The PDK used here is ASAP7 with modified .lib files: the timing, capacitance and power values were changed, while the .lef, .gds and wire RC files are unchanged. All results below are for the modified .lib, and differ from what the original PDK gives.

$ cat src/rtl/fsm_job_initiator.sv
// Job initiator: queues job ids, issues them one at a time to a worker FSM and reports completion or watchdog abort.
// Define FSM_INIT_STATE_CHECK_EN to enable a sticky err_state flag for non-one-hot state vectors.
module fsm_job_initiator #(
  parameter int ID_W           = 4,
  parameter int FIFO_DEPTH     = 4,
  parameter int TIMEOUT_CYCLES = 16
) (
  input  logic            clk,
  input  logic            rst_n,
  input  logic            req_valid,
  input  logic [ID_W-1:0] req_id,
  output logic            req_ready,
  output logic            start,
  input  logic            done,
  output logic            busy,
  output logic            rsp_valid,
  input  logic            rsp_ready,
  output logic [ID_W-1:0] rsp_id,
  output logic            rsp_timeout,
  output logic [7:0]      job_count,
  output logic            err_state
);
  localparam int PTR_W = $clog2(FIFO_DEPTH);
  localparam int TMR_W = $clog2(TIMEOUT_CYCLES);
  localparam logic [PTR_W:0]   FULL_CNT = (PTR_W + 1)'(FIFO_DEPTH);
  localparam logic [TMR_W-1:0] TMR_LAST = TMR_W'(TIMEOUT_CYCLES - 1);

  localparam logic [3:0] S_IDLE   = 4'b0001;
  localparam logic [3:0] S_ISSUE  = 4'b0010;
  localparam logic [3:0] S_WAIT   = 4'b0100;
  localparam logic [3:0] S_REPORT = 4'b1000;

  logic [3:0]       state_q, state_d;
  logic [ID_W-1:0]  mem_q [FIFO_DEPTH];
  logic [ID_W-1:0]  mem_d [FIFO_DEPTH];
  logic [PTR_W-1:0] wr_ptr_q, wr_ptr_d;
  logic [PTR_W-1:0] rd_ptr_q, rd_ptr_d;
  logic [PTR_W:0]   count_q, count_d;
  logic [TMR_W-1:0] timer_q, timer_d;
  logic             start_q, start_d;
  logic             busy_q, busy_d;
  logic             rsp_valid_q, rsp_valid_d;
  logic [ID_W-1:0]  rsp_id_q, rsp_id_d;
  logic             rsp_timeout_q, rsp_timeout_d;
  logic [7:0]       job_count_q, job_count_d;
  logic             push, pop, empty;
`ifdef FSM_INIT_STATE_CHECK_EN
  logic             err_q, err_d;
`endif

  // No full-bypass: a full queue refuses even while the head is being popped
  assign req_ready = (count_q != FULL_CNT);
  assign empty     = (count_q == '0);
  assign push      = req_valid && req_ready;

  always_comb begin
    mem_d         = mem_q;
    wr_ptr_d      = wr_ptr_q;
    rd_ptr_d      = rd_ptr_q;
    count_d       = count_q;
    state_d       = state_q;
    timer_d       = timer_q;
    start_d       = 1'b0;
    rsp_valid_d   = rsp_valid_q;
    rsp_id_d      = rsp_id_q;
    rsp_timeout_d = rsp_timeout_q;
    job_count_d   = job_count_q;
    pop           = 1'b0;
`ifdef FSM_INIT_STATE_CHECK_EN
    err_d         = err_q;
`endif

    case (state_q)
      S_IDLE: begin
        if (!empty) begin
          state_d = S_ISSUE;
          start_d = 1'b1;
        end
      end
      S_ISSUE: begin
        pop      = !empty;
        rsp_id_d = mem_q[rd_ptr_q];
        timer_d  = '0;
        state_d  = S_WAIT;
      end
      S_WAIT: begin
        timer_d = timer_q + 1'b1;
        // Completion wins over the watchdog when both land on the same cycle
        if (done) begin
          state_d       = S_REPORT;
          rsp_valid_d   = 1'b1;
          rsp_timeout_d = 1'b0;
        end else if (timer_q == TMR_LAST) begin
          state_d       = S_REPORT;
          rsp_valid_d   = 1'b1;
          rsp_timeout_d = 1'b1;
        end
      end
      S_REPORT: begin
        if (rsp_ready) begin
          state_d     = S_IDLE;
          rsp_valid_d = 1'b0;
          if (!rsp_timeout_q && job_count_q != 8'hFF) begin
            job_count_d = job_count_q + 8'd1;
          end
        end
      end
      default: begin
        state_d     = S_IDLE;
        rsp_valid_d = 1'b0;
`ifdef FSM_INIT_STATE_CHECK_EN
        err_d       = 1'b1;
`endif
      end
    endcase

    if (push) begin
      mem_d[wr_ptr_q] = req_id;
      wr_ptr_d        = wr_ptr_q + 1'b1;
    end
    if (pop) begin
      rd_ptr_d = rd_ptr_q + 1'b1;
    end
    case ({push, pop})
      2'b10:   count_d = count_q + 1'b1;
      2'b01:   count_d = count_q - 1'b1;
      default: count_d = count_q;
    endcase

    busy_d = (state_d != S_IDLE);
  end

  always_ff @(posedge clk or negedge rst_n) begin
    if (!rst_n) begin
      for (int i = 0; i < FIFO_DEPTH; i++) begin
        mem_q[i] <= '0;
      end
      state_q       <= S_IDLE;
      wr_ptr_q      <= '0;
      rd_ptr_q      <= '0;
      count_q       <= '0;
      timer_q       <= '0;
      start_q       <= 1'b0;
      busy_q        <= 1'b0;
      rsp_valid_q   <= 1'b0;
      rsp_id_q      <= '0;
      rsp_timeout_q <= 1'b0;
      job_count_q   <= 8'd0;
    end else begin
      mem_q         <= mem_d;
      state_q       <= state_d;
      wr_ptr_q      <= wr_ptr_d;
      rd_ptr_q      <= rd_ptr_d;
      count_q       <= count_d;
      timer_q       <= timer_d;
      start_q       <= start_d;
      busy_q        <= busy_d;
      rsp_valid_q   <= rsp_valid_d;
      rsp_id_q      <= rsp_id_d;
      rsp_timeout_q <= rsp_timeout_d;
      job_count_q   <= job_count_d;
    end
  end

`ifdef FSM_INIT_STATE_CHECK_EN
  always_ff @(posedge clk or negedge rst_n) begin
    if (!rst_n) begin
      err_q <= 1'b0;
    end else begin
      err_q <= err_d;
    end
  end
  assign err_state = err_q;
`else
  assign err_state = 1'b0;
`endif

  assign start       = start_q;
  assign busy        = busy_q;
  assign rsp_valid   = rsp_valid_q;
  assign rsp_id      = rsp_id_q;
  assign rsp_timeout = rsp_timeout_q;
  assign job_count   = job_count_q;

endmodule

$ cat config.mk
export PLATFORM = asap7
export DESIGN_NAME = fsm_job_initiator
export DESIGN_NICKNAME = d
export VERILOG_FILES = /design/src/rtl/fsm_job_initiator.sv
export SDC_FILE = /design/constraint.sdc
export NUM_CORES = 1
export LEC_CHECK = 0
export ABC_AREA = 1
export BUFFER_PORTS_ARGS = -buffer_cell BUFx2_ASAP7_75t_R
export CORE_MARGIN = 1.2
export CORE_UTILIZATION = 55
export CORNER = TC
export CTS_BUF_LIST = BUFx16f_ASAP7_75t_R
export DETAILED_ROUTE_END_ITERATION = 6
export PLACE_DENSITY = 0.74
export SLEW_MARGIN = 0
export SYNTH_ARGS = -nofsm -noshare
export SYNTH_HDL_FRONTEND = slang
export SYNTH_SLANG_ARGS = --single-unit
export TC_NLDM_LIB_FILES = /design/modified/asap7sc7p5t_AO_RVT_TT_nldm_211120.lib /design/modified/asap7sc7p5t_INVBUF_RVT_TT_nldm_220122.lib /design/modified/asap7sc7p5t_OA_RVT_TT_nldm_211120.lib /design/modified/asap7sc7p5t_SIMPLE_RVT_TT_nldm_211120.lib /design/modified/asap7sc7p5t_SEQ_RVT_TT_nldm_220123.lib
$ cat constraint.sdc
# times in ps, capacitances in fF
create_clock -name clk -period 305 [get_ports clk]
set_clock_uncertainty 5 [all_clocks]
set_input_delay 45.75 -clock clk [delete_from_list [all_inputs] [get_ports clk]]
set_output_delay 45.75 -clock clk [all_outputs]
set_load 0.5 [all_outputs]
$ cat asap7_excerpts/config.mk
# From asap7/config.mk (excerpt)
# The design's config.mk overrides what is set with ?=.
export DONT_USE_CELLS          = *x1p*_ASAP7* *xp*_ASAP7*
export DONT_USE_CELLS          += SDF* ICG*
export PLACE_DENSITY ?= 0.60
export MIN_ROUTING_LAYER       ?= M2
export MIN_CLK_ROUTING_LAYER   ?= M4
export MAX_ROUTING_LAYER       ?= M7
$ cat asap7_excerpts/tech.lef
# From asap7/lef/asap7_tech_1x_201209.lef (excerpt)
LAYER M2
  TYPE ROUTING ;
  DIRECTION HORIZONTAL ;
  WIDTH 0.018 ;
  PITCH 0.045 0.036 ;
END M2
LAYER M3
  TYPE ROUTING ;
  DIRECTION VERTICAL ;
  PITCH 0.036 ;
  WIDTH 0.018 ;
END M3
LAYER M4
  TYPE ROUTING ;
  DIRECTION HORIZONTAL ;
  PITCH 0.048 ;
  WIDTH 0.024 ;
END M4
LAYER M5
  TYPE ROUTING ;
  DIRECTION VERTICAL ;
  PITCH 0.048 ;
  WIDTH 0.024 ;
END M5
LAYER M6
  TYPE ROUTING ;
  DIRECTION HORIZONTAL ;
  PITCH 0.064 ;
  WIDTH 0.032 ;
END M6
LAYER M7
  TYPE ROUTING ;
  DIRECTION VERTICAL ;
  PITCH 0.064 ;
  WIDTH 0.032 ;
  TYPE ROUTING ;
  DIRECTION VERTICAL ;
END M7
# From asap7/lef/asap7sc7p5t_28_R_1x_220121a.lef (excerpt)
SITE asap7sc7p5t
  CLASS CORE ;
  SIZE 0.054 BY 0.270 ;
END asap7sc7p5t
$ cat asap7_excerpts/setRC.tcl
# From asap7/setRC.tcl (excerpt)
# Resistance in kohm and capacitance in fF, per um of wire. Final timing uses extracted values instead.
set_layer_rc -layer M2 -resistance 4.62311E-02 -capacitance 1.84542E-01
set_layer_rc -layer M3 -resistance 3.63251E-02 -capacitance 1.53955E-01
set_layer_rc -layer M4 -resistance 2.03083E-02 -capacitance 1.89434E-01
set_layer_rc -layer M5 -resistance 1.93005E-02 -capacitance 1.71593E-01
set_layer_rc -layer M6 -resistance 1.18619E-02 -capacitance 1.76146E-01
set_layer_rc -layer M7 -resistance 1.25311E-02 -capacitance 1.47030E-01
set_wire_rc -signal -resistance 3.23151E-02 -capacitance 1.73323E-01
set_wire_rc -clock -resistance 5.13971E-02 -capacitance 1.44549E-01
$ cat asap7_excerpts/modified/cells.lib
/* modified .lib (not the original values) */
/* An excerpt, not the whole library; the values are the modified ones that the flow read. It holds,
   for a selection of cell families, the type with the most total area after synthesis of the first
   run. It also covers part of the worst setup path after synthesis of the first run. Delay tables
   are given for some arcs of that path, cut to the rows and columns near its slews and loads.
   Further tables are examples, with their first few index points only. Units and nominal
   conditions, the same in each file, are given once. Everything else is left out. */
/* /design/modified/asap7sc7p5t_AO_RVT_TT_nldm_211120.lib (modified) */
library (asap7sc7p5t_AO_RVT_TT_nldm_211120) {
  delay_model : table_lookup;
  capacitive_load_unit (1,ff);
  leakage_power_unit : "1pW";
  time_unit : "1ps";
  voltage_unit : "1V";
  nom_voltage : 0.7;
  lu_table_template (delay_template_7x7_x1) {
    variable_1 : input_net_transition;
    variable_2 : total_output_net_capacitance;
  }
  cell (AOI21x1_ASAP7_75t_R) {
    area : 0.11664;
    leakage_power () {
      value : 200.595;
    }
    pin (Y) {
      direction : output;
      function : "(!A1 * !B) + (!A2 * !B)";
      timing () {
        related_pin : "A1";
        timing_sense : negative_unate;
        timing_type : combinational;
        cell_rise (delay_template_7x7_x1) {
          index_1 ("5, 10");
          index_2 ("0.36, 0.72");
          values ( \
            "8.71743, 10.3477", \
            "10.0481, 11.6629" \
          );
        }
      }
    }
    pin (A1) {
      direction : input;
      capacitance : 0.756514;
      rise_capacitance : 0.747204;
      fall_capacitance : 0.756514;
    }
    pin (A2) {
      direction : input;
      capacitance : 0.655037;
      rise_capacitance : 0.655037;
      fall_capacitance : 0.654476;
    }
    pin (B) {
      direction : input;
      capacitance : 0.771372;
      rise_capacitance : 0.771372;
      fall_capacitance : 0.770032;
    }
  }
}
/* /design/modified/asap7sc7p5t_INVBUF_RVT_TT_nldm_220122.lib (modified) */
library (asap7sc7p5t_INVBUF_RVT_TT_nldm_211120) {
  lu_table_template (delay_template_7x7_x1) {
    variable_1 : input_net_transition;
    variable_2 : total_output_net_capacitance;
  }
  cell (BUFx6f_ASAP7_75t_R) {
    area : 0.1458;
    leakage_power () {
      value : 777.617;
    }
    pin (Y) {
      direction : output;
      function : "A";
      timing () {
        related_pin : "A";
        timing_sense : positive_unate;
        timing_type : combinational;
        cell_fall (delay_template_7x7_x1) {
          index_1 ("10, 20, 40");
          index_2 ("2.88, 5.76, 11.52");
          values ( \
            "22.461, 25.319, 30.1036", \
            "27.0007, 29.8182, 34.6033", \
            "34.6376, 37.5949, 42.5463" \
          );
        }
      }
    }
    pin (A) {
      direction : input;
      capacitance : 0.890124;
      rise_capacitance : 0.889251;
      fall_capacitance : 0.890124;
    }
  }
  cell (INVx1_ASAP7_75t_R) {
    area : 0.04374;
    leakage_power () {
      value : 87.9931;
    }
    pin (Y) {
      direction : output;
      function : "!A";
      timing () {
        related_pin : "A";
        timing_sense : negative_unate;
        timing_type : combinational;
        cell_rise (delay_template_7x7_x1) {
          index_1 ("5, 10, 20");
          index_2 ("0.72, 1.44, 2.88");
          values ( \
            "8.63394, 12.3016, 19.4694", \
            "10.8742, 14.5199, 21.6411", \
            "14.4915, 19.0857, 26.4558" \
          );
        }
      }
    }
    pin (A) {
      direction : input;
      capacitance : 0.452547;
      rise_capacitance : 0.452547;
      fall_capacitance : 0.452342;
    }
  }
}
/* /design/modified/asap7sc7p5t_OA_RVT_TT_nldm_211120.lib (modified) */
library (asap7sc7p5t_OA_RVT_TT_nldm_211120) {
  lu_table_template (delay_template_7x7_x1) {
    variable_1 : input_net_transition;
    variable_2 : total_output_net_capacitance;
  }
  power_lut_template (power_template_7x7_x1) {
    variable_1 : input_transition_time;
    variable_2 : total_output_net_capacitance;
  }
  cell (OAI21x1_ASAP7_75t_R) {
    area : 0.11664;
    leakage_power () {
      value : 189.115;
    }
    pin (Y) {
      direction : output;
      function : "(!A1 * !A2) + (!B)";
      timing () {
        related_pin : "A2";
        timing_sense : negative_unate;
        timing_type : combinational;
        cell_fall (delay_template_7x7_x1) {
          index_1 ("10, 20");
          index_2 ("0.72, 1.44");
          values ( \
            "8.14384, 10.0195", \
            "9.896, 12.0133" \
          );
        }
      }
      internal_power () {
        related_pin : "B";
        when : "(!A1 * A2)";
        rise_power (power_template_7x7_x1) {
          index_1 ("5, 10, 20");
          index_2 ("0.72, 1.44, 2.88");
          values ( \
            "0.21421, 0.216511, 0.220208", \
            "0.207971, 0.212137, 0.213652", \
            "0.205259, 0.206477, 0.211281" \
          );
        }
      }
    }
    pin (A1) {
      direction : input;
      capacitance : 0.756432;
      rise_capacitance : 0.756432;
      fall_capacitance : 0.745994;
    }
    pin (A2) {
      direction : input;
      capacitance : 0.647698;
      rise_capacitance : 0.647698;
      fall_capacitance : 0.647647;
    }
    pin (B) {
      direction : input;
      capacitance : 0.850469;
      rise_capacitance : 0.849014;
      fall_capacitance : 0.850469;
    }
  }
}
/* /design/modified/asap7sc7p5t_SIMPLE_RVT_TT_nldm_211120.lib (modified) */
library (asap7sc7p5t_SIMPLE_RVT_TT_nldm_211120) {
  lu_table_template (delay_template_7x7_x1) {
    variable_1 : input_net_transition;
    variable_2 : total_output_net_capacitance;
  }
  power_lut_template (power_template_7x7_x1) {
    variable_1 : input_transition_time;
    variable_2 : total_output_net_capacitance;
  }
  cell (AND2x2_ASAP7_75t_R) {
    area : 0.08748;
    leakage_power () {
      value : 175.25;
    }
    pin (Y) {
      direction : output;
      function : "(A * B)";
      timing () {
        related_pin : "A";
        timing_sense : positive_unate;
        timing_type : combinational;
        cell_rise (delay_template_7x7_x1) {
          index_1 ("5, 10");
          index_2 ("1.44, 2.88");
          values ( \
            "18.4443, 21.8454", \
            "19.594, 22.9849" \
          );
        }
      }
    }
    pin (A) {
      direction : input;
      capacitance : 0.449493;
      rise_capacitance : 0.449493;
      fall_capacitance : 0.437196;
    }
    pin (B) {
      direction : input;
      capacitance : 0.489479;
      rise_capacitance : 0.489203;
      fall_capacitance : 0.489479;
    }
  }
  cell (NAND2x1_ASAP7_75t_R) {
    area : 0.08748;
    leakage_power () {
      value : 169.698;
    }
    pin (Y) {
      direction : output;
      function : "(!A) + (!B)";
      internal_power () {
        related_pin : "B";
        rise_power (power_template_7x7_x1) {
          index_1 ("5, 10, 20");
          index_2 ("0.72, 1.44, 2.88");
          values ( \
            "0.151238, 0.157254, 0.162127", \
            "0.145288, 0.150002, 0.155454", \
            "0.139402, 0.142989, 0.148422" \
          );
        }
      }
    }
    pin (A) {
      direction : input;
      capacitance : 0.752539;
      rise_capacitance : 0.752539;
      fall_capacitance : 0.725018;
    }
    pin (B) {
      direction : input;
      capacitance : 0.752652;
      rise_capacitance : 0.751521;
      fall_capacitance : 0.752652;
    }
  }
  cell (NAND2x2_ASAP7_75t_R) {
    area : 0.1458;
    pin (Y) {
      direction : output;
      function : "(!A) + (!B)";
      timing () {
        related_pin : "A";
        timing_sense : negative_unate;
        timing_type : combinational;
        cell_rise (delay_template_7x7_x1) {
          index_1 ("5, 10, 20, 40");
          index_2 ("1.44, 2.88");
          values ( \
            "8.96796, 11.6094", \
            "10.4413, 13.0467", \
            "13.6121, 16.2603", \
            "18.4356, 21.9966" \
          );
        }
      }
    }
    pin (A) {
      direction : input;
      capacitance : 1.46076;
      rise_capacitance : 1.46076;
      fall_capacitance : 1.40413;
    }
    pin (B) {
      direction : input;
      capacitance : 1.55004;
      rise_capacitance : 1.54899;
      fall_capacitance : 1.55004;
    }
  }
  cell (NOR2x1_ASAP7_75t_R) {
    area : 0.08748;
    leakage_power () {
      value : 157.561;
    }
    pin (Y) {
      direction : output;
      function : "(!A * !B)";
      timing () {
        related_pin : "A";
        timing_sense : negative_unate;
        timing_type : combinational;
        cell_rise (delay_template_7x7_x1) {
          index_1 ("5, 10");
          index_2 ("0.72, 1.44, 2.88");
          values ( \
            "8.35653, 10.8827, 15.8593", \
            "9.71036, 12.2565, 17.2589" \
          );
        }
      }
    }
    pin (A) {
      direction : input;
      capacitance : 0.811102;
      rise_capacitance : 0.780632;
      fall_capacitance : 0.811102;
    }
    pin (B) {
      direction : input;
      capacitance : 0.823916;
      rise_capacitance : 0.823916;
      fall_capacitance : 0.821915;
    }
  }
  cell (OR3x1_ASAP7_75t_R) {
    area : 0.08748;
    leakage_power () {
      value : 141.265;
    }
    pin (Y) {
      direction : output;
      function : "(A) + (B) + (C)";
      timing () {
        related_pin : "A";
        timing_sense : positive_unate;
        timing_type : combinational;
        cell_fall (delay_template_7x7_x1) {
          index_1 ("5, 10, 20");
          index_2 ("0.72, 1.44");
          values ( \
            "25.4883, 29.047", \
            "26.5177, 30.0775", \
            "29.3593, 32.9105" \
          );
        }
      }
    }
    pin (A) {
      direction : input;
      capacitance : 0.585594;
      rise_capacitance : 0.585594;
      fall_capacitance : 0.583518;
    }
    pin (B) {
      direction : input;
      capacitance : 0.547531;
      rise_capacitance : 0.536326;
      fall_capacitance : 0.547531;
    }
    pin (C) {
      direction : input;
      capacitance : 0.547815;
      rise_capacitance : 0.535563;
      fall_capacitance : 0.547815;
    }
  }
  cell (TIEHIx1_ASAP7_75t_R) {
    area : 0.04374;
    leakage_power () {
      value : 1.99041;
    }
    pin (H) {
      direction : output;
      function : "1";
    }
  }
  cell (XOR2x2_ASAP7_75t_R) {
    area : 0.16038;
    leakage_power () {
      value : 402.016;
    }
    pin (Y) {
      direction : output;
      function : "(A * !B) + (!A * B)";
      timing () {
        related_pin : "A";
        timing_sense : positive_unate;
        timing_type : combinational;
        when : "!B";
        cell_rise (delay_template_7x7_x1) {
          index_1 ("5, 10, 20");
          index_2 ("1.44, 2.88");
          values ( \
            "33.1482, 38.7699", \
            "34.884, 40.502", \
            "38.1027, 43.6945" \
          );
        }
      }
    }
    pin (A) {
      direction : input;
      capacitance : 0.79192;
      rise_capacitance : 0.721666;
      fall_capacitance : 0.79192;
    }
    pin (B) {
      direction : input;
      capacitance : 0.835947;
      rise_capacitance : 0.835947;
      fall_capacitance : 0.82933;
    }
  }
}
/* /design/modified/asap7sc7p5t_SEQ_RVT_TT_nldm_220123.lib (modified) */
library (asap7sc7p5t_SEQ_RVT_TT_nldm_220123) {
  lu_table_template (delay_template_7x7) {
    variable_1 : input_net_transition;
    variable_2 : total_output_net_capacitance;
  }
  power_lut_template (passive_power_template_7x1) {
    variable_1 : input_transition_time;
  }
  cell (DFFASRHQNx1_ASAP7_75t_R) {
    area : 0.37908;
    leakage_power () {
      value : 300.097;
    }
    pin (QN) {
      direction : output;
      function : "IQN";
      timing () {
        related_pin : "CLK";
        timing_sense : non_unate;
        timing_type : rising_edge;
        cell_fall (delay_template_7x7) {
          index_1 ("5, 10, 20");
          index_2 ("0.72, 1.44");
          values ( \
            "49.1773, 54.645", \
            "50.7861, 56.2664", \
            "53.9421, 59.4239" \
          );
        }
      }
    }
    pin (CLK) {
      direction : input;
      capacitance : 0.421238;
      rise_capacitance : 0.421238;
      fall_capacitance : 0.419597;
      internal_power () {
        when : "(!D * !RESETN * !SETN * !QN)";
        rise_power (passive_power_template_7x1) {
          index_1 ("5, 10");
          values ( \
            "0.152198, 0.150542" \
          );
        }
      }
    }
    pin (D) {
      direction : input;
      capacitance : 0.511128;
      rise_capacitance : 0.511128;
      fall_capacitance : 0.508467;
    }
    pin (RESETN) {
      direction : input;
      capacitance : 0.673209;
      rise_capacitance : 0.673209;
      fall_capacitance : 0.670965;
    }
    pin (SETN) {
      direction : input;
      capacitance : 0.9823;
      rise_capacitance : 0.980288;
      fall_capacitance : 0.9823;
    }
    ff (IQN,IQNN) {
      clear : "!SETN";
      clocked_on : "CLK";
      next_state : "!D";
      preset : "!RESETN";
    }
  }
}
Results with the modified .lib:
# After elaboration in Yosys (flattened, before gate mapping)
# Cells that the tools add are included.
# totals
output_inout_bits	18
ff_bits	47
wordCells	73
ram_bits	0
mem_bits_ro	0
mem_count	0
inputBits	9
latchBits	0
# classes
muxes	21
magnitude_cmp	3
reduce_logical	13
shift	0
multipliers	0
add_sub_neg	6
div_mod_pow	0
bitwise	3
n_eq_ne	12
# op_table
cell	n
2-to-1 mux 4 bit	7
bitwise mux 16 bit	1
one-hot mux 4 bit (4 select lines)	1
adder 8 x 1 -> 8 bit (second input constant)	1
binary-select mux 4 bit (select 2 bit)	1
demux 4 bit (select 2 bit)	1
equality test 4 bit (second input constant)	2
inequality test 8 bit (second input constant)	1
one-hot mux 4 bit (2 select lines)	1
2-to-1 mux 1 bit	7
greater-or-equal comparator 3 bit (second input constant)	2
inequality test 3 bit (second input constant)	2
inverter 2 -> 3 bit	2
one-hot mux 3 bit (2 select lines)	1
AND reduction 3 bit	2
nonzero test 2 bit	3
adder 2 x 1 -> 2 bit (second input constant)	2
adder 4 x 1 -> 4 bit (second input constant)	1
equality test 4 x 1 -> 1 bit (second input constant)	1
equality test 4 x 2 -> 1 bit (second input constant)	1
equality test 4 x 3 -> 1 bit (second input constant)	1
inequality test 4 x 1 -> 1 bit (second input constant)	1
adder 3 x 1 -> 3 bit (second input constant)	1
logical AND 1 bit	3
11 further kinds	12

# Logic depth before layout (Yosys ltp)
# Gate-level depths: netlist of the first run.
# logic_depth
ltp_word	6
depth_mapped	9
mapped_depth_nobuf	8

# Least setup slack after synthesis of the first run
# OpenSTA, ideal clock, no wires.
# synth_path
path_type	reg-to-reg
startpoint	register count_q[0]
endpoint	register wr_ptr_q[1]
stages_incl_launch_ff	8
t_arrival_ps	195.4
setup_ps	22.5
required_time_ps	277.5
period_less_slack_ps	222.9
path_slack_ps	82.1
n_path_buf	3
path_cell_list	DFFASRHQNx1 > BUFx6f > NAND2x2 > OAI21x1 > BUFx6f > OR3x1 > BUFx6f > NAND3x1
# synth_via
elab_chain_cells	2
# synth_rtl
element	line	text
start: declaration	38	logic [PTR_W:0] count_q, count_d;
start signal: assignment	154	count_q <= count_d;
inequality test 3 bit	52	assign req_ready = (count_q != FULL_CNT);
logical AND 1 bit	54	assign push = req_valid && req_ready;
end signal: assignment	152	wr_ptr_q <= wr_ptr_d;
end: declaration	36	logic [PTR_W-1:0] wr_ptr_q, wr_ptr_d;
# Every way passes these cells.
# A chain may end at the register's enable or synchronous reset.

# Worst setup path in the final report of the first run
# layout_path
startpoint	register count_q[0]
endpoint	output req_ready
# layout_via
elab_chain_cells	1
# layout_rtl
element	line	text
inequality test 3 bit	52	
end: declaration	12	output logic req_ready,
# Every way passes these cells.

# Use of the excerpt's cells after synthesis of the first run
# synth_cells_by_type
cell	n	total_area_um2
DFFASRHQNx1	46	17.438
OAI21x1	44	5.132
NAND2x1	49	4.287
INVx1	56	2.449
NOR2x1	21	1.837
XOR2x2	7	1.123
BUFx6f	6	0.875
AOI21x1	7	0.816
OR3x1	5	0.437
AND2x2	2	0.175
NAND2x2	1	0.146
TIEHIx1	1	0.044
types not in the excerpt (12)	46	4.928
all cells	291	39.687

# Cell delays on the worst setup path before layout of the first run
# OpenSTA, ideal clock, no wires.
# synth_launch
path_type	reg-to-reg
launch_clock_arrival_ps	0.0
# synth_path_arcs
cell	pins	edges	input_slew_ps	load_cap_fF	cell_delay_ps
DFFASRHQNx1	CLK -> QN	rise -> fall	0.0	0.89	48.9
BUFx6f	A -> Y	fall -> fall	21.4	4.38	29.0
NAND2x2	A -> Y	fall -> rise	12.5	1.10	10.6
OAI21x1	A2 -> Y	rise -> fall	15.5	0.89	9.6
BUFx6f	A -> Y	fall -> fall	12.7	7.19	27.7
OR3x1	A -> Y	fall -> fall	16.4	0.89	29.2
BUFx6f	A -> Y	fall -> fall	13.1	6.52	27.4
NAND3x1	B -> Y	fall -> rise	15.4	0.51	13.1
# synth_capture
t_arrival_ps	195.4
required_time_ps	277.5
path_slack_ps	82.1

Results with the modified .lib:
==> results.yml, run 1 <==
power:
  power_frac_comb_pct: 46.0
  p_seq_share_pct: 28.7
  p_leak_nw: 45.7
  intPower_mw: 0.365
  net-switching-power_mw: 0.279
  p_per_area_nw_per_um2: 14100
  ir_drop_mv: 4.50
  p_sw_share_pct: 43.3
  pwr-share-clk_pct: 25.4
floorplan:
  chipWidth_um: 10.9
  fp-row-count: 30
  core_um2: 68.2
  die_y_um: 10.9
  die_area_um2: 119
  num_io_pins: 27
  start_util_pct: 58.2
min_path:
  hold_start: "rsp_ready"
  holdPathEnd: "state_q[3]$_DFF_PN0_"
  min_path_type: "in -> reg"
  holdPathStages: 2
sta:
  hold_slack_ps: 13.7
  fmaxAchievable_mhz: 3980
  fin_crit_sh_pct: 82.3
  period_minus_slack_ps: 251
  setup_viol: 0
  tns_ps: 0
  hold_viol_final: 0
  relSlewSlack_pct: 59.3
  slew_viol_final: 0
  rsz0062_at_grt: "no"
  worst_pin_slew_ps: 130
clocking:
  cts_resized: 0
  cts-root-buf: "BUFx16f"
  numCtsBuffers: 5
  clkTransAtPathRegs_ps: 13
  h-tree-depth: 2
  cts_tree: "done"
  clk_latency_ps: 49
  post-cts-setup-buffers: 0
  cts_hold_repair.buffers: 0
  clk_path_buf_depth: 2
  clkSinkCount: 46
critical_path:
  slowest_stage: "DFFASRHQNx1"
  required_ps: 254
  critPathArrivalTime_ps: 200
  critPathCaptureType: "output port"
  ff2ff_path_depth: 7
  start_kind: "flop"
  path_buf_inv: 2
  cp-startpoint: "count_q[0]$_DFFE_PN0P_"
  cpPeakStageDelay_ps: 74
  crit_type: "reg -> out"
  r2r_end: "state_q[0]$_DFF_PN1_"
  r2r_slack_ps: 70
  r2r_start: "state_q[3]$_DFF_PN0_"
  cp_cell_sequence: "NAND2x2, INVx1, NAND2x1, BUFx2"
  crit_family: "flip-flops"
  worst-path-max-fanout: 5
synthesis:
  synth_top_area_share_pct: 43.9
  synth_adder_area_share_pct: 0
  synth.largest_area_cell: "DFFASRHQNx1"
  syn-cell-area_um2: 39.7
  yosys.area_share.xor_xnor_pct: 3.23
  synth_cells: 291
  synth_area_leaders: "DFFASRHQNx1, OAI21x1, NAND2x1, INVx1, NOR2x1"
  synth-compound-area-share_pct: 20.5
  ys_seq_area_share_pct: 43.9
  ys_types: 24
  yosys.area_share.simple_pct: 21.6
  synth_comb_area_leader: "simple AND/OR/NAND/NOR gates"
  ys_ff_latch: 46
  avgSynthCellArea_um2: 0.136
  synth.yosys.warnings: 1
placement:
  placed_area_um2: 44.1
  gp_congestion: 0.546
  placed_cells: 411
  io_buffers: 25
  post-dp-hpwl_um: 469
drt:
  m3_length_um: 307
  via_count: 2397
  m4_wirelength_um: 45
  m2_length_um: 234
  drc: 0
  drt.antenna.violating_nets: 0
  viasPerCell: 5.75
  wirelength_um: 604
  drtIter0Drc: 33
  wl_per_cell_um: 1.45
  dr.pass1.iters: 3
layout:
  num_antenna_cells: 0
  final_cell_area_um2: 45.8
  nets: 367
  synthToLayoutAreaGrowth_pct: 15.4
  multi_input_area_um2: 18.0
  seq_area_um2: 17.4
  final_common_cell: "INVx1"
  n_fill_cell: 392
  layout.cells.non_filler: 417
  drive_gt1_share_pct: 18.8
  final_cell_mix: "INVx1, NAND2x1, DFFASRHQNx1, TIEHIx1, OAI21x1"
global_route:
  grt_usage_pct: 6.56
  grt_pass1_wl_um: 1040
  grt_pass1_vias: 2238
  grt_max_degree: 26
  grt-ovfl-total: 0
run:
  drv_cap: 0
run_status:
  status: "finished clean"
-- state kept, by name, summed over array words and instances (netlist names) --
register     cells
busy             1
count_q          3
job_count        8
mem_q           16
rd_ptr_q         2
rsp_id           4
rsp_timeout      1
rsp_valid        1
state_q          4
timer_q          4
wr_ptr_q         2
-- cell families after synthesis --
logic type | count (synthesis)
simple gates | 89
other cells | 2
compound gates | 72
flops | 46
buf+inv | 74
xor+xnor | 8
-- cells in the mapped netlist --
library cell and n:
AND2x2 2, AND3x1 1, AO21x1 2, AOI21x1 7, BUFx2 4, BUFx3 1, BUFx6f 6, DFFASRHQNx1 46
INVx1 56, INVx2 4, INVx3 3, NAND2x1 49, NAND2x2 1, NAND3x1 8, NOR2x1 21, NOR3x1 2
OA21x2 17, OAI21x1 44, OAI22x1 2, OR3x1 5, TIEHIx1 1, TIELOx1 1, XNOR2x2 1, XOR2x2 7
-- metrics by stage --
step	util [%]	setup slack, ps	total power, mW
2_1_floorplan	-	82.1	0.452
3_3_place_gp	64.7	73.7	0.480
3_5_place_dp	64.7	68.3	0.484
4_1_cts	67.1	52.9	0.649
5_1_grt	67.1	44.1	0.682
6_report	67.1	54.0	0.644
-- power by group through the flow --
stage	sequential (mW)	combinational [mW]	clock, mW
2_1_floorplan	0.174	0.278	0
5_1_grt	0.190	0.323	0.170
4_1_cts	0.185	0.299	0.165
3_3_place_gp	0.185	0.295	0
6_report	0.185	0.296	0.163
3_5_place_dp	0.186	0.298	0
-- layout make-up --
class	count	share of cell area, %
clock buffer	5	3.50
clock inverter	1	0.127
inverter	63	6.34
multi-input combinational	169	39.3
sequential	46	38.1
tap	60	3.82
tie	47	4.49
timing repair buffer	26	4.30
-- routing by layer --
layer	track usage (%)	part of all wire, %	up-vias
M1	-	-	971
M2	14.9	39	1308
M3	13.2	51	99
M4	2.06	7.5	19
M5	1.58	2.6	0
M6	0	0	0
M7	0	0	-
-- worst max-delay path by stage --
stage	end	slack, ps	cells after the start
floorplan	wr_ptr_q[1]$_DFFE_PN0P_	82	7
global placement	wr_ptr_q[1]$_DFFE_PN0P_	74	4
detailed placement	wr_ptr_q[1]$_DFFE_PN0P_	68	4
CTS	req_ready	53	4
global route	req_ready	44	4
finish	req_ready	54	4
No activity file was read; power rests on OpenSTA's default activity.
==> inputs of run 2 (changes only) <==
--- a/config.mk
+++ b/config.mk
@@ -5,14 +5,14 @@
 export SDC_FILE = /design/constraint.sdc
 export NUM_CORES = 1
 export LEC_CHECK = 0
-export ABC_AREA = 1
+export ABC_AREA = 0
 export BUFFER_PORTS_ARGS = -buffer_cell BUFx2_ASAP7_75t_R
 export CORE_MARGIN = 1.2
-export CORE_UTILIZATION = 55
+export CORE_UTILIZATION = 54
 export CORNER = TC
 export CTS_BUF_LIST = BUFx16f_ASAP7_75t_R
 export DETAILED_ROUTE_END_ITERATION = 6
-export PLACE_DENSITY = 0.74
+export PLACE_DENSITY = 0.76
 export SLEW_MARGIN = 0
 export SYNTH_ARGS = -nofsm -noshare
 export SYNTH_HDL_FRONTEND = slang
==> constraint.sdc (replaced) <==
# times in ps, capacitances in fF
create_clock -name clk -period 230 [get_ports clk]
set_clock_uncertainty 5 [all_clocks]
set_input_delay 34.5 -clock clk [delete_from_list [all_inputs] [get_ports clk]]
set_output_delay 34.5 -clock clk [all_outputs]
set_load 0.5 [all_outputs]
Results with the modified .lib:
==> results.yml, run 2 <==
run_status:
  status: "complete, but fails checks"
  violations: "setup timing"
layout:
  nets: 366
  largest_reg_flops: 16
  layout.cells.non_filler: 418
  synthToLayoutAreaGrowth_pct: 22.8
  final_cell_area_um2: 46.0
  num_antenna_cells: 0
  drive_gt1_share_pct: 35.8
  top_register: "mem_q"
  final_cell_mix: "DFFASRHQNx1, TIEHIx1, INVx1"
  post-route-util_pct: 68.7
power:
  ir_drop_mv: 7.87
  power_mw: 0.954
  p_per_area_nw_per_um2: 20700
  p_leak_nw: 54.0
synthesis:
  synth.largest_area_cell: "DFFASRHQNx1"
  synthArstFlopShare_pct: 100
  ys.flop_type: "DFFASRHQNx1"
  synth-compound-area-share_pct: 14.5
  synth.most_common_cell: "DFFASRHQNx1"
  avgSynthCellArea_um2: 0.134
  syn-cell-area_um2: 37.4
  synth_adder_area_share_pct: 0
  ys_types: 31
  synth_common_cells: "DFFASRHQNx1, INVx1, BUFx2, NAND2x1, AND3x1"
  yosys.area_share.simple_pct: 20.1
  synth_comb_area_leader: "simple AND/OR/NAND/NOR gates"
  synth.yosys.warnings: 1
  synth_top_area_share_pct: 46.6
  yosys.area_share.xor_xnor_pct: 4.75
  synth_cells: 279
  ys_seq_area_share_pct: 46.6
  ys_ff_latch: 46
  synth_area_leaders: "DFFASRHQNx1, BUFx2, INVx1, NAND2x1, AND3x1"
critical_path:
  cpPeakStageDelay_ps: 63
  crit_type: "reg -> reg"
  cp-startpoint: "state_q[2]$_DFF_PN0_"
  worst-path-max-fanout: 4
  r2r_start: "state_q[2]$_DFF_PN0_"
  critPathCaptureType: "flop"
  slowest_stage: "DFFASRHQNx1"
  cp_cell_sequence: "NAND2x1, OR4x1, OR5x2, XNOR2x2"
  critPathArrivalTime_ps: 272
  ff2ff_path_depth: 4
  required_ps: 257
  start_kind: "flop"
clocking:
  clk_latency_ps: 50
  cts_hold_repair.buffers: 0
  h-tree-depth: 2
  clkTransAtPathRegs_ps: 14
  cts-root-buf: "BUFx16f"
  numCtsBuffers: 5
  clk_path_buf_depth: 2
  clkSinkCount: 46
  cts_tree: "done"
drt:
  drc: 0
  wirelength_um: 684
  drt.antenna.violating_nets: 0
  dr.pass1.iters: 4
  via_count: 2559
  viasPerCell: 6.12
  drtIter0Drc: 68
  wl_per_cell_um: 1.64
global_route:
  grt_pass1_wl_um: 1090
  grt_usage_pct: 7.36
  grt_max_degree: 23
  grt_pass1_vias: 2364
  grt-ovfl-total: 0
placement:
  post-dp-hpwl_um: 491
  io_buffers: 25
  gp_congestion: 0.571
  placed_cells: 399
  place_ws_ps: -12.6
  placed_area_um2: 42.7
sta:
  hold_slack_ps: 4.23
  fin_ws_ps: -15.3
  rsz0062_at_grt: "yes"
  relSlewSlack_pct: 61.4
  slew_viol_final: 0
  fin_crit_sh_pct: 107
  period_minus_slack_ps: 245
  tns_ps: -69.9
  setup_viol: 10
  hold_viol_final: 0
  worst_pin_slew_ps: 123
  fmaxAchievable_mhz: 4080
floorplan:
  core_um2: 66.9
  die_y_um: 10.7
  start_util_pct: 55.9
  chipWidth_um: 10.7
  fp-row-count: 30
  num_io_pins: 27
  die_area_um2: 115
min_path:
  min_path_type: "in -> async"
run:
  drv_cap: 0
[run 2: changes by cell type in the layout (fill, tap and decap cells not counted), moves of 16 or more]
cell,delta
NOR2x1,-16
NAND2x1,-31
OAI21x1,-37
AO21x1,+17
AND3x1,+19
BUFx3,+35
[run 2: layout make-up]
cell class              count  area, µm²
fillers                   363       20.9
flip-flops and latches     46       17.4
multi-input cells         146       15.1
repair buffers             65       5.69
inverters                  46       2.08
tie cells                  47       2.06
well taps                  60       1.75
clock buffers               5       1.60
clock inverters             3      0.233
[run 2: timing repair]
| item | CTS | global route |
|---|---|---|
| gates resized for setup | 6 | 6 |
| setup buffers | 3 | 6 |
| setup endpoints to repair | 10 | 19 |
| pin swaps | 5 | 14 |
| gates cloned | 0 | 2 |
[run 2: worst paths after layout]
| path | endpoint | slack [ps] |
|---|---|---|
| setup / recovery | job_count[3]$_DFFE_PN0P_ | -15 |
| max in group asynchronous | rd_ptr_q[1]$_DFFE_PN0P_ | 136 |
| hold / removal | state_q[2]$_DFF_PN0_ | 4 |
| setup reg to reg | job_count[3]$_DFFE_PN0P_ | -15 |
| min in group clk | rsp_timeout$_DFFE_PN0P_ | 18 |
| hold reg to reg | rsp_valid$_DFFE_PN0P_ | 63 |
[run 2: power breakdown]
group	total [mW]	leakage, nW	internal, mW	switching, mW
logic	0.484	40.6	0.247	0.237
clock network	0.228	5.30	0.144	0.0837
registers	0.242	8.08	0.198	0.0436
[run 2: layer usage]
| layer | track usage [%] | share of wire (%) | wire length (µm) | vias to the layer above |
|---|---|---|---|---|
| M4 | 2.01 | 9.2 | 63 | 20 |
| M7 | 0 | 0 | 0 | - |
| M3 | 16.3 | 55 | 374 | 152 |
| M5 | 1.75 | 2.0 | 14 | 2 |
| M6 | 0 | 0 | 0 | 0 |
| M1 | - | - | - | 990 |
| M2 | 15.5 | 34 | 232 | 1395 |
[run 2: logic make-up after synthesis]
group                     Yosys count
xor gates and xnor gates           11
AOI/OAI and AO/OA                  51
and+or+nand+nor                    82
other                               2
buffers and inverters              87
DFF                                46
[run 2: critical path: cells and delay by family, from the launching register on]
| kind | cells | cell delay, ps |
|---|---|---|
| flops | 1 | 63 |
| simple gates | 3 | 114 |
| xor+xnor | 1 | 45 |
==> inputs of run 3 (changes only) <==
--- a/config.mk
+++ b/config.mk
@@ -13,6 +13,7 @@
 export CTS_BUF_LIST = BUFx16f_ASAP7_75t_R
 export DETAILED_ROUTE_END_ITERATION = 6
 export PLACE_DENSITY = 0.76
+export RECOVER_POWER = 50
 export SLEW_MARGIN = 0
 export SYNTH_ARGS = -nofsm -noshare
 export SYNTH_HDL_FRONTEND = slang
Results with the modified .lib:
==> results.yml, run 3 (same netlist as run 2, synthesis figures left out) <==
drt:
  dr.pass1.iters: 4
  drt.antenna.violating_nets: 0
  viasPerCell: 6.17
  drtIter0Drc: 77
  drc: 0
  wl_per_cell_um: 1.64
  wirelength_um: 687
  via_count: 2580
clocking:
  clkSinkCount: 46
  h-tree-depth: 2
  clk_path_buf_depth: 2
  cts_hold_repair.buffers: 0
  clk_latency_ps: 51
  numCtsBuffers: 5
  cts_tree: "done"
  clkTransAtPathRegs_ps: 14
  cts-root-buf: "BUFx16f"
floorplan:
  core_um2: 66.9
  num_io_pins: 27
  start_util_pct: 55.9
  chipWidth_um: 10.7
  die_y_um: 10.7
  fp-row-count: 30
  die_area_um2: 115
placement:
  place_ws_ps: -12.6
  gp_congestion: 0.571
  io_buffers: 25
  post-dp-hpwl_um: 491
global_route:
  grt_usage_pct: 7.36
  grt_pass1_wl_um: 1090
  grt-ovfl-total: 0
  grt_pass1_vias: 2364
  grt_max_degree: 23
critical_path:
  start_kind: "flop"
  crit_family: "simple AND/OR/NAND/NOR gates"
  r2r_start: "state_q[2]$_DFF_PN0_"
  path_buf_inv: 0
  critPathArrivalTime_ps: 272
  worst-path-max-fanout: 4
  crit_type: "reg -> reg"
  required_ps: 257
  r2r_end: "job_count[3]$_DFFE_PN0P_"
  critPathCaptureType: "flop"
  slowest_stage: "DFFASRHQNx1"
  cp_cell_sequence: "NAND2x1, OR4x1, OR5x2, XNOR2x2"
  cpPeakStageDelay_ps: 63
  r2r_slack_ps: -15
  ff2ff_path_depth: 4
sta:
  slew_viol_final: 0
  worst_pin_slew_ps: 120
  period_minus_slack_ps: 245
  setup_viol: 10
  fmaxAchievable_mhz: 4080
  rsz0062_at_grt: "yes"
  relSlewSlack_pct: 62.5
  hold_viol_final: 0
  fin_ws_ps: -15.3
  fin_crit_sh_pct: 107
layout:
  num_antenna_cells: 0
  n_fill_cell: 366
  final_cell_mix: "DFFASRHQNx1, TIEHIx1, INVx1"
  post-route-util_pct: 68.6
  nets: 366
  drive_gt1_share_pct: 35.8
  synthToLayoutAreaGrowth_pct: 22.6
  largest_reg_flops: 16
  top_register: "mem_q"
run:
  drv_cap: 0
power:
  power_mw: 0.954
  p_leak_nw: 53.7
  ir_drop_mv: 7.89
  p_per_area_nw_per_um2: 20800
min_path:
  min_path_type: "in -> async"
run_status:
  violations: "setup timing"
  status: "complete, but fails checks"
run 3: cell count changes in the layout (fill, tap and decap cells not counted):
cell / previous run / this run
BUFx2: 24 / 26
BUFx3: 35 / 34
BUFx6f: 6 / 5
run 3: area by class of cell:
cell class	instances	area, µm²	share of cell area [%]
tap	60	1.75	3.81
sequential	46	17.4	38.0
clock buffer	5	1.60	3.49
tie	47	2.06	4.48
inverter	46	2.08	4.54
timing repair buffer	65	5.60	12.2
clock inverter	3	0.233	0.508
multi-input combinational	146	15.1	33.0
run 3: per-layer routing:
layer	share of wire [%]	routed length (µm)	GRT usage (%)
M2	34	234	15.5
M3	55	375	16.3
M4	8.9	61	2.01
M5	2.0	14	1.75
M6	0	0	0
M7	0	0	0
run 3: how the worst max path moves through the flow:
stage                             startpoint                        to  depth (start not counted)
floorplan           job_count[0]$_DFFE_PN0P_  job_count[5]$_DFFE_PN0P_                          6
global placement        state_q[2]$_DFF_PN0_  job_count[3]$_DFFE_PN0P_                          4
detailed placement      state_q[1]$_DFF_PN0_  job_count[3]$_DFFE_PN0P_                          4
CTS                     state_q[1]$_DFF_PN0_  job_count[3]$_DFFE_PN0P_                          4
global route            state_q[3]$_DFF_PN0_  job_count[4]$_DFFE_PN0P_                          4
finish                  state_q[2]$_DFF_PN0_  job_count[3]$_DFFE_PN0P_                          4
run 3: worst register-to-register path, stage delays in order, from the launching register on:
cell and delay (ps):
DFFASRHQNx1 63, NAND2x1 16, OR4x1 47, OR5x2 51, XNOR2x2 46
run 3: what timing repair did:
item / 4_1_cts / 5_1_grt
gates resized for setup: 6 / 6
gates cloned: 0 / 2
setup buffers: 3 / 6
pin swaps: 5 / 14
setup endpoints to repair: 10 / 19
run 3: per-stage QoR:
stage / area (µm²) / instances / hold slack (ps) / setup TNS (ps)
floorplan: 39.6 / 324 / 4.43 / -140
global placement: 42.7 / 399 / 59.0 / -29.0
detailed placement: 42.7 / 399 / 60.2 / -48.6
finish: 45.9 / 418 / 3.14 / -69.5
CTS: 45.0 / 410 / 6.56 / -48.6
global route: 45.9 / 418 / 7.22 / -131
run 3: report_power, final:
| part | internal (mW) | total, mW | switching, mW |
|---|---|---|---|
| sequential | 0.198 | 0.242 | 0.0437 |
| combinational | 0.247 | 0.484 | 0.237 |
| clock | 0.144 | 0.228 | 0.0845 |
| total | 0.589 | 0.954 | 0.365 |
